$ cat src/rtl/dm_arb_pkg.sv
// Shared types and helpers for the debug-module slave-port arbiter.
package dm_arb_pkg;

  typedef enum logic {
    OWNER_I = 1'b0,
    OWNER_D = 1'b1
  } owner_e;

  // Window is a power-of-two size aligned to its base, so a masked compare of
  // the upper address bits is sufficient.
  function automatic logic in_window(input logic [63:0] addr,
                                     input logic [63:0] base,
                                     input logic [63:0] size);
    logic [63:0] mask;
    mask = ~(size - 64'd1);
    return (addr & mask) == (base & mask);
  endfunction

endpackage

$ cat src/rtl/dm_bus_arbiter_rr_arb2.sv
// Two-way round-robin picker; index 0 is the fetch master, index 1 the data master.
module dm_rr_arb2 (
  input  logic [1:0] req,
  input  logic       rr_ptr,
  output logic [1:0] gnt,
  output logic       rr_ptr_next
);

  always_comb begin
    gnt         = '0;
    rr_ptr_next = rr_ptr;
    unique case (req)
      2'b01: gnt = 2'b01;
      2'b10: gnt = 2'b10;
      2'b11: begin
        // Under contention the pointer names the winner, then moves to the loser.
        gnt         = rr_ptr ? 2'b10 : 2'b01;
        rr_ptr_next = ~rr_ptr;
      end
      default: gnt = '0;
    endcase
  end

endmodule

$ cat src/rtl/dm_bus_arbiter.sv
// Shares the debug module's single slave port between fetch and data masters,
// terminating out-of-window requests locally with an error response.
module dm_bus_arbiter
  import dm_arb_pkg::*;
#(
  parameter int unsigned           BusWidth      = 32,
  parameter logic [BusWidth-1:0]   DmBaseAddress = 'h1000,
  parameter int unsigned           DmWindowSize  = 'h1000
) (
  input  logic                  clk_i,
  input  logic                  rst_ni,

  input  logic                  i_req_i,
  input  logic [BusWidth-1:0]   i_addr_i,
  output logic                  i_gnt_o,
  output logic                  i_rvalid_o,
  output logic [BusWidth-1:0]   i_rdata_o,
  output logic                  i_err_o,

  input  logic                  d_req_i,
  input  logic                  d_we_i,
  input  logic [BusWidth-1:0]   d_addr_i,
  input  logic [BusWidth-1:0]   d_wdata_i,
  input  logic [BusWidth/8-1:0] d_be_i,
  output logic                  d_gnt_o,
  output logic                  d_rvalid_o,
  output logic                  d_err_o,
  output logic [BusWidth-1:0]   d_rdata_o,

  output logic                  slave_req_o,
  output logic                  slave_we_o,
  output logic [BusWidth-1:0]   slave_addr_o,
  output logic [BusWidth-1:0]   slave_wdata_o,
  output logic [BusWidth/8-1:0] slave_be_o,
  input  logic [BusWidth-1:0]   slave_rdata_i
);

  localparam int unsigned BeWidth = BusWidth / 8;

  logic [1:0]          arb_req;
  logic [1:0]          arb_gnt;
  logic                rr_ptr_q;
  logic                rr_ptr_next;

  owner_e              win_owner;
  logic                win_we;
  logic [BusWidth-1:0] win_addr;
  logic [BusWidth-1:0] win_wdata;
  logic [BeWidth-1:0]  win_be;
  logic                win_in_window;
  logic                any_gnt;
  logic                fwd;

  logic                resp_valid_q;
  owner_e              resp_owner_q;
  logic                resp_err_q;
  logic                resp_we_q;
  logic                resp_live;
  logic [BusWidth-1:0] resp_data;

  assign arb_req = {d_req_i, i_req_i};

  dm_rr_arb2 u_rr_arb2 (
    .req         (arb_req),
    .rr_ptr      (rr_ptr_q),
    .gnt         (arb_gnt),
    .rr_ptr_next (rr_ptr_next)
  );

  always_comb begin
    win_owner = OWNER_I;
    win_we    = 1'b0;
    win_addr  = i_addr_i;
    win_wdata = '0;
    win_be    = '1;
    if (arb_gnt[1]) begin
      win_owner = OWNER_D;
      win_we    = d_we_i;
      win_addr  = d_addr_i;
      win_wdata = d_wdata_i;
      win_be    = d_be_i;
    end
  end

  assign win_in_window = in_window(64'(win_addr), 64'(DmBaseAddress), 64'(DmWindowSize));
  assign any_gnt       = rst_ni && (|arb_gnt);
  assign fwd           = any_gnt && win_in_window;

  assign i_gnt_o = rst_ni && arb_gnt[0];
  assign d_gnt_o = rst_ni && arb_gnt[1];

  assign slave_req_o   = fwd;
  assign slave_we_o    = fwd && win_we;
  assign slave_addr_o  = fwd ? win_addr  : '0;
  assign slave_wdata_o = fwd ? win_wdata : '0;
  assign slave_be_o    = fwd ? win_be    : '0;

  always_ff @(posedge clk_i) begin
    if (!rst_ni) begin
      rr_ptr_q     <= 1'b0;
      resp_valid_q <= 1'b0;
      resp_owner_q <= OWNER_I;
      resp_err_q   <= 1'b0;
      resp_we_q    <= 1'b0;
    end else begin
      rr_ptr_q     <= rr_ptr_next;
      resp_valid_q <= any_gnt;
      if (any_gnt) begin
        resp_owner_q <= win_owner;
        resp_err_q   <= !win_in_window;
        resp_we_q    <= win_we;
      end
    end
  end

  // Only in-window reads carry slave data; write acks and errors return zero.
  assign resp_live = rst_ni && resp_valid_q;
  assign resp_data = (resp_err_q || resp_we_q) ? '0 : slave_rdata_i;

  assign i_rvalid_o = resp_live && (resp_owner_q == OWNER_I);
  assign i_err_o    = i_rvalid_o && resp_err_q;
  assign i_rdata_o  = i_rvalid_o ? resp_data : '0;

  assign d_rvalid_o = resp_live && (resp_owner_q == OWNER_D);
  assign d_err_o    = d_rvalid_o && resp_err_q;
  assign d_rdata_o  = d_rvalid_o ? resp_data : '0;

endmodule

$ cat config.mk
export PLATFORM = ihp-sg13g2
export DESIGN_NAME = dm_bus_arbiter
export DESIGN_NICKNAME = d
export VERILOG_FILES = /design/src/rtl/dm_arb_pkg.sv /design/src/rtl/dm_bus_arbiter_rr_arb2.sv /design/src/rtl/dm_bus_arbiter.sv
export SDC_FILE = /design/constraint.sdc
export NUM_CORES = 1
export LEC_CHECK = 0
export BUFFER_PORTS_ARGS = -buffer_cell sg13g2_buf_2
export CAP_MARGIN = 20
export CORE_MARGIN = 17
export CORE_UTILIZATION = 34
export CTS_CLUSTER_SIZE = 7
export DETAILED_ROUTE_END_ITERATION = 10
export MAX_ROUTING_LAYER = Metal4
export PLACE_DENSITY = 0.9
export SETUP_SLACK_MARGIN = 0.3
export SYNTH_ARGS = -nofsm -noshare
export SYNTH_HDL_FRONTEND = slang
export SYNTH_SLANG_ARGS = --single-unit
$ cat constraint.sdc
create_clock -name clk_i -period 2.65 [get_ports clk_i]
set_input_delay 0.3975 -clock clk_i [delete_from_list [all_inputs] [get_ports clk_i]]
set_output_delay 0.3975 -clock clk_i [all_outputs]
set_load 0.02 [all_outputs]
$ cat ihp-sg13g2_excerpts/config.mk
# Excerpt of ihp-sg13g2/config.mk
# A value set with ?= is a default, which the design's own settings replace.
export DONT_USE_CELLS += \
sg13g2_lgcp_1 \
sg13g2_sighold \
sg13g2_slgcp_1 \
sg13g2_dfrbp_2
export IO_PLACER_V ?= Metal2
export IO_PLACER_H ?= Metal3
export CORE_MARGIN ?= 17.5
export PLACE_DENSITY ?= 0.65
export MIN_ROUTING_LAYER    ?= Metal2
export MAX_ROUTING_LAYER    ?= Metal5
$ cat ihp-sg13g2_excerpts/tech.lef
# Excerpt of ihp-sg13g2/lef/sg13g2_tech.lef
LAYER Metal2
  TYPE ROUTING ;
  DIRECTION VERTICAL ;
  PITCH 0.48 ;
  WIDTH 0.20 ;
END Metal2
LAYER Metal3
  TYPE ROUTING ;
  DIRECTION HORIZONTAL ;
  PITCH 0.42 ;
  WIDTH 0.20 ;
END Metal3
LAYER Metal4
  TYPE ROUTING ;
  DIRECTION VERTICAL ;
  PITCH 0.48 ;
  WIDTH 0.20 ;
END Metal4
LAYER Metal5
  TYPE ROUTING ;
  DIRECTION HORIZONTAL ;
  PITCH 0.42 ;
  WIDTH 0.20 ;
END Metal5
# Excerpt of ihp-sg13g2/lef/sg13g2_stdcell.lef
SITE CoreSite
  CLASS CORE ;
  SIZE 0.48 BY 3.78 ;
END CoreSite
$ cat ihp-sg13g2_excerpts/setRC.tcl
# Excerpt of ihp-sg13g2/setRC.tcl
# kohm/um and pF/um, for estimates until the routed wires are extracted.
set_layer_rc -layer Metal2 -resistance 2.53519E-03 -capacitance 1.69121E-04
set_layer_rc -layer Metal3 -resistance 1.54329E-03 -capacitance 1.82832E-04
set_layer_rc -layer Metal4 -resistance 6.31424E-04 -capacitance 1.66454E-04
set_layer_rc -layer Metal5 -resistance 6.84051E-04 -capacitance 8.57431E-05
set_wire_rc -signal -resistance 2.07259E-03 -capacitance 1.73072E-04
set_wire_rc -clock -resistance 2.48603E-03 -capacitance 1.44812E-04
$ cat ihp-sg13g2_excerpts/cells.lib
/* An excerpt, not the whole library; the values are those that the flow read. It holds, for a
   selection of cell families, the type with the most total area after synthesis of the first run.
   It also covers part of the worst setup path after layout of the first run. Delay tables are given
   for some arcs of that path, cut to the rows and columns near its slews and loads. Everything else
   is left out. */
/* ihp-sg13g2/lib/sg13g2_stdcell_typ_1p20V_25C.lib */
library (sg13g2_stdcell_typ_1p20V_25C) {
  delay_model : table_lookup;
  capacitive_load_unit (1,pf);
  leakage_power_unit : "1pW";
  time_unit : "1ns";
  voltage_unit : "1V";
  input_threshold_pct_fall : 50;
  input_threshold_pct_rise : 50;
  nom_temperature : 25;
  nom_voltage : 1.2;
  output_threshold_pct_fall : 50;
  output_threshold_pct_rise : 50;
  slew_lower_threshold_pct_fall : 20;
  slew_lower_threshold_pct_rise : 20;
  slew_upper_threshold_pct_fall : 80;
  slew_upper_threshold_pct_rise : 80;
  operating_conditions (sg13g2_stdcell_typ_1p20V_25C) {
    process : 1;
    temperature : 25;
    voltage : 1.2;
  }
  lu_table_template (TIMING_DELAY_7x7ds1) {
    variable_1 : input_net_transition;
    variable_2 : total_output_net_capacitance;
  }
  cell (sg13g2_and2_1) {
    area : 9.072;
    cell_leakage_power : 137.61;
    pin (X) {
      direction : "output";
      function : "(A*B)";
      timing () {
        related_pin : "B";
        timing_sense : positive_unate;
        timing_type : combinational;
        cell_rise (TIMING_DELAY_7x7ds1) {
          index_1 ("0.0966, 0.174");
          index_2 ("0.001, 0.0234, 0.039");
          values ( \
            "0.101782, 0.171414, 0.21506", \
            "0.12286, 0.19369, 0.237393" \
          );
        }
      }
    }
    pin (A) {
      direction : "input";
      capacitance : 0.00254256;
      rise_capacitance : 0.00254437;
      fall_capacitance : 0.00254074;
    }
    pin (B) {
      direction : "input";
      capacitance : 0.00253612;
      rise_capacitance : 0.0025895;
      fall_capacitance : 0.00248274;
    }
  }
  cell (sg13g2_and4_1) {
    area : 14.5152;
    pin (X) {
      direction : "output";
      function : "(A*B*C*D)";
      timing () {
        related_pin : "B";
        timing_sense : positive_unate;
        timing_type : combinational;
        cell_rise (TIMING_DELAY_7x7ds1) {
          index_1 ("0.0186, 0.0966, 0.174, 0.3294");
          index_2 ("0.001, 0.0234");
          values ( \
            "0.127583, 0.210797", \
            "0.157046, 0.240545", \
            "0.18056, 0.26552", \
            "0.217087, 0.304998" \
          );
        }
      }
      timing () {
        related_pin : "D";
        timing_sense : positive_unate;
        timing_type : combinational;
        cell_rise (TIMING_DELAY_7x7ds1) {
          index_1 ("0.0186, 0.0966");
          index_2 ("0.001, 0.0234");
          values ( \
            "0.139669, 0.222515", \
            "0.167619, 0.250848" \
          );
        }
      }
    }
    pin (A) {
      direction : "input";
      capacitance : 0.00236977;
      rise_capacitance : 0.0023564;
      fall_capacitance : 0.00238314;
    }
    pin (B) {
      direction : "input";
      capacitance : 0.00249579;
      rise_capacitance : 0.00253026;
      fall_capacitance : 0.00246131;
    }
    pin (C) {
      direction : "input";
      capacitance : 0.00249119;
      rise_capacitance : 0.00253497;
      fall_capacitance : 0.00244741;
    }
    pin (D) {
      direction : "input";
      capacitance : 0.00249915;
      rise_capacitance : 0.00255237;
      fall_capacitance : 0.00244592;
    }
  }
  cell (sg13g2_buf_1) {
    area : 7.2576;
    pin (X) {
      direction : "output";
      function : "A";
      timing () {
        related_pin : "A";
        timing_sense : positive_unate;
        timing_type : combinational;
        cell_rise (TIMING_DELAY_7x7ds1) {
          index_1 ("0.0966, 0.174, 0.3294");
          index_2 ("0.0234, 0.039");
          values ( \
            "0.149228, 0.192875", \
            "0.170779, 0.214343", \
            "0.202704, 0.246186" \
          );
        }
      }
    }
    pin (A) {
      direction : "input";
      capacitance : 0.00226339;
      rise_capacitance : 0.00229273;
      fall_capacitance : 0.00223405;
    }
  }
  cell (sg13g2_buf_2) {
    area : 9.072;
    pin (X) {
      direction : "output";
      function : "A";
      timing () {
        related_pin : "A";
        timing_sense : positive_unate;
        timing_type : combinational;
        cell_rise (TIMING_DELAY_7x7ds1) {
          index_1 ("0.0186, 0.0966");
          index_2 ("0.001, 0.0468");
          values ( \
            "0.0560683, 0.126202", \
            "0.0935084, 0.164723" \
          );
        }
      }
    }
    pin (A) {
      direction : "input";
      capacitance : 0.00261926;
      rise_capacitance : 0.002663;
      fall_capacitance : 0.00257552;
    }
  }
  cell (sg13g2_dfrbpq_1) {
    area : 48.9888;
    cell_leakage_power : 510.516;
    pin (Q) {
      direction : "output";
      function : "IQ";
    }
    pin (CLK) {
      direction : "input";
      capacitance : 0.00276968;
      rise_capacitance : 0.00296935;
      fall_capacitance : 0.00253673;
    }
    pin (D) {
      direction : "input";
      capacitance : 0.00141962;
      rise_capacitance : 0.00140953;
      fall_capacitance : 0.00142972;
    }
    pin (RESET_B) {
      direction : "input";
      capacitance : 0.00508666;
      rise_capacitance : 0.00509659;
      fall_capacitance : 0.00507838;
    }
    ff (IQ,IQN) {
      clear : "RESET_B'";
      clocked_on : "CLK";
      next_state : "D";
    }
  }
  cell (sg13g2_nand2_1) {
    area : 7.2576;
    cell_leakage_power : 81.2456;
    pin (Y) {
      direction : "output";
      function : "!(A*B)";
    }
    pin (A) {
      direction : "input";
      capacitance : 0.00288593;
      rise_capacitance : 0.00292764;
      fall_capacitance : 0.00284422;
    }
    pin (B) {
      direction : "input";
      capacitance : 0.00297812;
      rise_capacitance : 0.00309603;
      fall_capacitance : 0.0028602;
    }
  }
  cell (sg13g2_nor2_1) {
    area : 7.2576;
    cell_leakage_power : 82.9235;
    pin (Y) {
      direction : "output";
      function : "!(A+B)";
    }
    pin (A) {
      direction : "input";
      capacitance : 0.00304068;
      rise_capacitance : 0.00301218;
      fall_capacitance : 0.00306918;
    }
    pin (B) {
      direction : "input";
      capacitance : 0.00291906;
      rise_capacitance : 0.00299277;
      fall_capacitance : 0.00284534;
    }
  }
  cell (sg13g2_nor4_2) {
    area : 21.7728;
    pin (Y) {
      direction : "output";
      function : "!(A+B+C+D)";
      timing () {
        related_pin : "A";
        timing_sense : negative_unate;
        timing_type : combinational;
        cell_rise (TIMING_DELAY_7x7ds1) {
          index_1 ("0.0186, 0.0966");
          index_2 ("0.001, 0.0468");
          values ( \
            "0.111204, 0.386114", \
            "0.13666, 0.41212" \
          );
        }
      }
    }
    pin (A) {
      direction : "input";
      capacitance : 0.00575888;
      rise_capacitance : 0.00569235;
      fall_capacitance : 0.0058254;
    }
    pin (B) {
      direction : "input";
      capacitance : 0.00571716;
      rise_capacitance : 0.00569981;
      fall_capacitance : 0.0057345;
    }
    pin (C) {
      direction : "input";
      capacitance : 0.00567206;
      rise_capacitance : 0.00570015;
      fall_capacitance : 0.00564397;
    }
    pin (D) {
      direction : "input";
      capacitance : 0.00553397;
      rise_capacitance : 0.00571868;
      fall_capacitance : 0.00534926;
    }
  }
}
# Cells and area after synthesis of the first run, for the excerpt's cell types
# synth_cells_by_type
cell	count	total_area_um2
nor2_1	70	508.0
nand2_1	62	450.0
and2_1	37	335.7
dfrbpq_1	5	244.9
buf_1	33	239.5
nor4_2	2	43.5
and4_1	2	29.0
buf_2	1	9.1
other types (18)	60	721.5
total	272	2581.3

# Slew, load and delay along the final worst setup path of the first run
# Extracted parasitics: loads include the wires, and delays are computed at the effective capacitance, not at the whole load.
# layout_launch
path_kind	input-to-output
input_arrival_ns	0.3975
# layout_arcs
cell	pins	edge_in_out	input_wire_delay_ns	input_slew_ns	load_pF	cell_delay_ns
buf_2	A -> X	fall -> fall	0.0000	0.0001	0.0094	0.0636
nor4_2	A -> Y	fall -> rise	0.0002	0.0264	0.0075	0.1526
and4_1	B -> X	rise -> rise	0.0001	0.1223	0.0070	0.1873
and4_1	D -> X	rise -> rise	0.0000	0.0533	0.0210	0.2262
buf_1	A -> X	rise -> rise	0.0002	0.1084	0.0236	0.1530
buf_1	A -> X	rise -> rise	0.0001	0.1028	0.0290	0.1664
and2_1	B -> X	rise -> rise	0.0001	0.1243	0.0032	0.1161
buf_2	A -> X	rise -> rise	0.0000	0.0290	0.0278	0.1018
# layout_capture
arrival_ns	1.5658
t_required_ns	2.2525
slack_ns	0.6868

==> results.yml, run 1 <==
global_route:
  grt_overflow: 0
  grt_max_degree: 9
  grt_first_pass_wirelength_mm: 17.9
  antenna_found_initial: 0
  grt_use_total_pct: 15.5
  grt_pass1_vias: 2484
clock_network:
  cts-root-buf: "buf_4"
  cts.sinks: 5
  insertion_delay_ns: 0.16
  cts_made_buffers: 3
  clockBufferDepth: 2
  clkTransAtPathRegs_ns: 0.03
  cts_resized: 0
  post-cts-setup-buffers: 0
  postCtsHoldBufs: 0
  h-tree-depth: 1
  cts_tree: "built"
layout:
  fillers: 423
  multi_input_area_um2: 1790
  ff_latch_area_um2: 245
  layout.nets: 674
  area_growth_pct: 86.7
  postLayoutCellArea_um2: 4820
  drive_above_1_share_pct: 49.1
  diodes: 0
worst_hold_path:
  worstHoldPathType: "reg -> reg"
  hold_end: "resp_we_q"
  min_from: "rr_ptr_q"
  hold_depth: 2
timing:
  whs_ns: 0.349
  fin_crit_sh_pct: 74.1
  rsz0062_at_grt: "false"
  drv_fanout: 0
  slew_headroom_pct: 87.8
  finalClockSkew_ns: 0.000873
  tns_ns: 0
  hold_violations: 0
  tightest_slew_ns: 0.307
  max_freq_mhz: 509
  fin_crit_ns: 1.96
  setup_viol: 0
  slew_viol_final: 0
place:
  detailed_place_hpwl_mm: 12.2
  place_area_um2: 4770
  place.gp.congestion: 0.854
  io_buffers: 257
pwr:
  powerDensity_nw_per_um2: 70.5
  p_leak_nw: 178
  vdd_drop_max_uv: 366
setup_path:
  cp-startpoint: "d_addr_i[22]"
  r2r_cells: 5
  crit_required_ns: 2.25
  path_max_fanout: 8
  end_kind: "output port"
  cp.arrival_ns: 1.57
  r2r-end: "resp_err_q"
  start_kind: "input port"
  rr_startpoint: "rr_ptr_q"
  path_class: "in -> out"
  regToRegSetupSlack_ns: 1.52
detailed_routing:
  wl_per_cell_um: 24.7
  drt_first_pass_iters: 4
  drtIter0Drc: 169
  ant_nets: 0
  num_vias: 2490
  via_per_inst: 4.65
  wl_mm: 13.2
  drc_errors: 0
yosys:
  ys_seq_area_share_pct: 9.49
  avgSynthCellArea_um2: 9.49
  synth_top_flop_cell: "dfrbpq_1"
  synth_area_um2: 2580
  syn_inst: 272
  ys_types: 26
  ys_warn_count: 1
  synth_seq_cells: 5
floorplanning:
  die_w_um: 121
  tap-cell-count: 0
  die-area_um2: 14700
  die_h_um: 121
  initial_core_util_pct: 35.9
  coreArea_um2: 7190
  rows: 22
  io_pins: 277
run_status:
  status: "finished clean"
job:
  cap_violations: 0
## report_power, final
group          internal, mW  switching, mW
clock                0.0423         0.0195
sequential            0.108        0.00230
combinational        0.0788         0.0894
## cells in the mapped netlist (3+ instances only)
master	count	share of area [%]
nor2_1	70	20
nand2_1	62	17
and2_1	37	13
buf_1	33	9.3
a22oi_1	16	6.7
inv_1	11	2.3
nor4_1	7	3.0
dfrbpq_1	5	9.5
buf_16	3	5.3
buf_4	3	1.7
o21ai_1	3	1.1
## worst max-delay path, cell delays in order
cell,delay [ns]
buf_2,0.06
nor4_2,0.15
and4_1,0.19
and4_1,0.23
buf_1,0.15
buf_1,0.17
and2_1,0.12
buf_2,0.10
## layout make-up
cell class | instances | area share [%]
sequential | 5 | 5.08
multi-input combinational | 212 | 37.1
tie | 24 | 3.61
inverter | 11 | 1.24
clock buffer | 3 | 0.903
clock inverter | 1 | 0.113
timing repair buffer | 280 | 52.0
## registers in the layout (all words and copies together) (netlist names)
name,cells
resp_err_q,1
resp_we_q,1
rr_ptr_q,1
resp_valid_q,1
resp_owner_q,1
## routing by layer
metal	vias to the layer above	wire, um	global-route usage [%]
Metal2	1099	6450	26.1
Metal3	51	6530	19.3
Metal1	1340	-	-
Metal4	0	273	0
Metal5	-	0	-
## logic make-up (layout without fill, tap and decap cells)
family | Yosys count | after routing | share of synthesized area [%]
xor gates and xnor gates | 1 | 1 | 0.562
other | 2 | 24 | 0.562
muxes | 1 | 1 | 0.703
and+or+nand+nor | 189 | 189 | 59.5
buffers and inverters | 53 | 295 | 20.7
DFF | 5 | 5 | 9.49
AOI/OAI and AO/OA | 21 | 21 | 8.48
## worst max-delay path by stage
stage / slack (ns) / cells past startpoint / endpoint
CTS: 0.68 / 8 / slave_be_o[3]
finish: 0.69 / 8 / slave_wdata_o[4]
detailed placement: 0.68 / 8 / slave_be_o[3]
floorplan: 1.03 / 7 / slave_addr_o[12]
global placement: 0.74 / 8 / slave_we_o
global route: 0.55 / 8 / slave_addr_o[1]
## metrics by stage
step	setup WS, ns	util, %	instances	power, mW
after floorplan	1.03	-	294	0.188
after global placement	0.743	66.4	532	0.272
after detailed placement	0.681	66.4	532	0.276
after CTS	0.677	67.1	536	0.339
after global routing	0.555	67.1	536	0.362
final	0.687	67.1	536	0.340
## cells in the final DEF (no fill, tap or decap), drive strengths merged, types with 2 or more instances in the layout
| cell type | n |
|---|---|
| buf | 283 |
| dfrbpq | 5 |
| and3 | 2 |
| nand3 | 2 |
| nand2 | 62 |
| nor2 | 70 |
| and2 | 37 |
| a22oi | 16 |
| tielo | 19 |
| nor4 | 9 |
| o21ai | 3 |
| and4 | 2 |
| tiehi | 5 |
| nand4 | 2 |
| a21oi | 2 |
| inv | 12 |
Note: power is estimated with default switching activity, not from simulation.
==> run 2, diff against run 1 <==
- CORE_ASPECT_RATIO: not set -> 0.5
- CORE_UTILIZATION: 34 -> 28
- PLACE_DENSITY: 0.9 -> 0.79
- clock period: 2.65 -> 1.6 ns (I/O delays scaled with it)
==> run 2 against run 1 <==
Net effect:
- worst hold slack worse by 0.050 ns
- global-route usage decreased by 2.0 points
- highest routed layer unchanged
- critical path type unchanged
- clock-buffer cell count unchanged
- sequential share of layout area down 0.74 points
- largest power group unchanged
- via count increased by 2.7%
- die area up 18%
==> results.yml, run 2 (synthesis gave the netlist of run 1 again) <==
clock_network:
  h-tree-depth: 1
  clockBufferDepth: 2
  cts_made_buffers: 3
  clkTransAtPathRegs_ns: 0.03
  postCtsHoldBufs: 0
  insertion_delay_ns: 0.16
  cts_tree: "built"
  cts-root-buf: "buf_4"
  cts.sinks: 5
place:
  io_buffers: 257
  detailed_place_hpwl_mm: 11.8
  dpl.cell_count: 541
  place.gp.congestion: 0.757
detailed_routing:
  wl_mm: 14.1
  via_per_inst: 4.61
  ant_nets: 0
  drc_errors: 0
  drtIter0Drc: 136
  num_vias: 2556
  wl_per_cell_um: 25.3
  drt_first_pass_iters: 4
pwr:
  vdd_drop_max_uv: 2310
  p_leak_nw: 245
  power_mw: 0.593
  powerDensity_nw_per_um2: 104
floorplanning:
  die_w_um: 170
  tap-cell-count: 0
  initial_core_util_pct: 29.7
  rows: 17
  coreArea_um2: 8700
  io_pins: 277
  die_h_um: 102
  die-area_um2: 17300
layout:
  final_cells: 555
  diodes: 0
  area_growth_pct: 120
  postLayoutCoreUtil_pct: 65.4
  drive_above_1_share_pct: 52.6
  final_cell_mix: "233 x buf_2, 69 x nor2_1, 60 x nand2_1"
  ff_latch_area_um2: 247
  layout.nets: 693
  multi_input_area_um2: 1850
  layout_commonest_cell: "buf_2"
  fillers: 490
timing:
  rsz0062_at_grt: "true"
  tns_ns: 0
  drv_fanout: 0
  fin_crit_ns: 1.44
  setup_viol: 0
  finalClockSkew_ns: 0.000853
  fin_crit_sh_pct: 89.8
  whs_ns: 0.298
  slew_viol_final: 0
  max_freq_mhz: 696
  hold_violations: 0
  tightest_slew_ns: 0.177
  slew_headroom_pct: 92.9
job:
  cap_violations: 0
worst_hold_path:
  hold_depth: 3
  hold_end: "resp_we_q"
  min_from: "d_we_i"
  worstHoldPathType: "in -> reg"
setup_path:
  path_class: "in -> out"
  crit_required_ns: 1.36
  r2r-end: "resp_err_q"
  start_kind: "input port"
  r2r_cells: 6
  path_max_fanout: 7
  end_kind: "output port"
  rr_startpoint: "rr_ptr_q"
  cp.arrival_ns: 1.20
  regToRegSetupSlack_ns: 0.57
global_route:
  grt_use_total_pct: 13.5
  grt_first_pass_wirelength_mm: 19.1
  grt_max_degree: 9
  antenna_found_initial: 0
  grt_pass1_vias: 2551
  grt_overflow: 0
run_status:
  status: "finished clean"
run 2: worst max path at each step:
stage          depth (start not counted)                 to    startpoint  slack [ns]
2_1_floorplan                          7   slave_addr_o[12]  d_addr_i[22]        0.31
3_3_place_gp                           7   slave_wdata_o[9]  d_addr_i[22]        0.13
3_5_place_dp                           7  slave_wdata_o[23]  d_addr_i[22]        0.07
4_1_cts                                7  slave_wdata_o[11]  d_addr_i[19]        0.18
5_1_grt                                8   slave_addr_o[11]  d_addr_i[19]        0.07
6_report                               7    slave_addr_o[1]  d_addr_i[26]        0.16
run 2: final cells by class:
class                   count  area share [%]
inverters                  11            1.05
multi-input cells         212            32.5
repair buffers            299            58.2
clock inverters             1          0.0957
clock buffers               3           0.765
tie cells                  24            3.06
flip-flops and latches      5            4.34
run 2: critical path, stage by stage:
cell and delay, ns:
buf_2 0.06, nor4_2 0.13, and4_1 0.19, nand4_1 0.17, buf_2 0.17, a22oi_1 0.11
buf_2 0.13
run 2: through the flow:
stage / setup WS [ns] / cell area [um2]
6_report: 0.163 / 5690
5_1_grt: 0.0746 / 5690
4_1_cts: 0.184 / 5290
3_5_place_dp: 0.0704 / 4840
3_3_place_gp: 0.130 / 4840
2_1_floorplan: 0.309 / 2740
run 2: report_power, final:
part           switching (mW)  internal, mW
Clock                  0.0360        0.0701
Sequential            0.00417         0.179
Combinational           0.154         0.150
run 2: layer usage:
layer	vias to the layer above	track usage [%]	wire, um	part of all wire (%)
Metal4	0	0	320	2.3
Metal3	55	13.3	5080	36
Metal5	-	-	0	0
Metal1	1382	-	-	-
Metal2	1119	27.4	8670	62
run 2: what timing repair did:
item / in CTS / in global routing
gates resized for setup: 41 / 31
pin swaps: 27 / 18
setup buffers: 5 / 5
endpoints found under the setup margin: 70 / 95
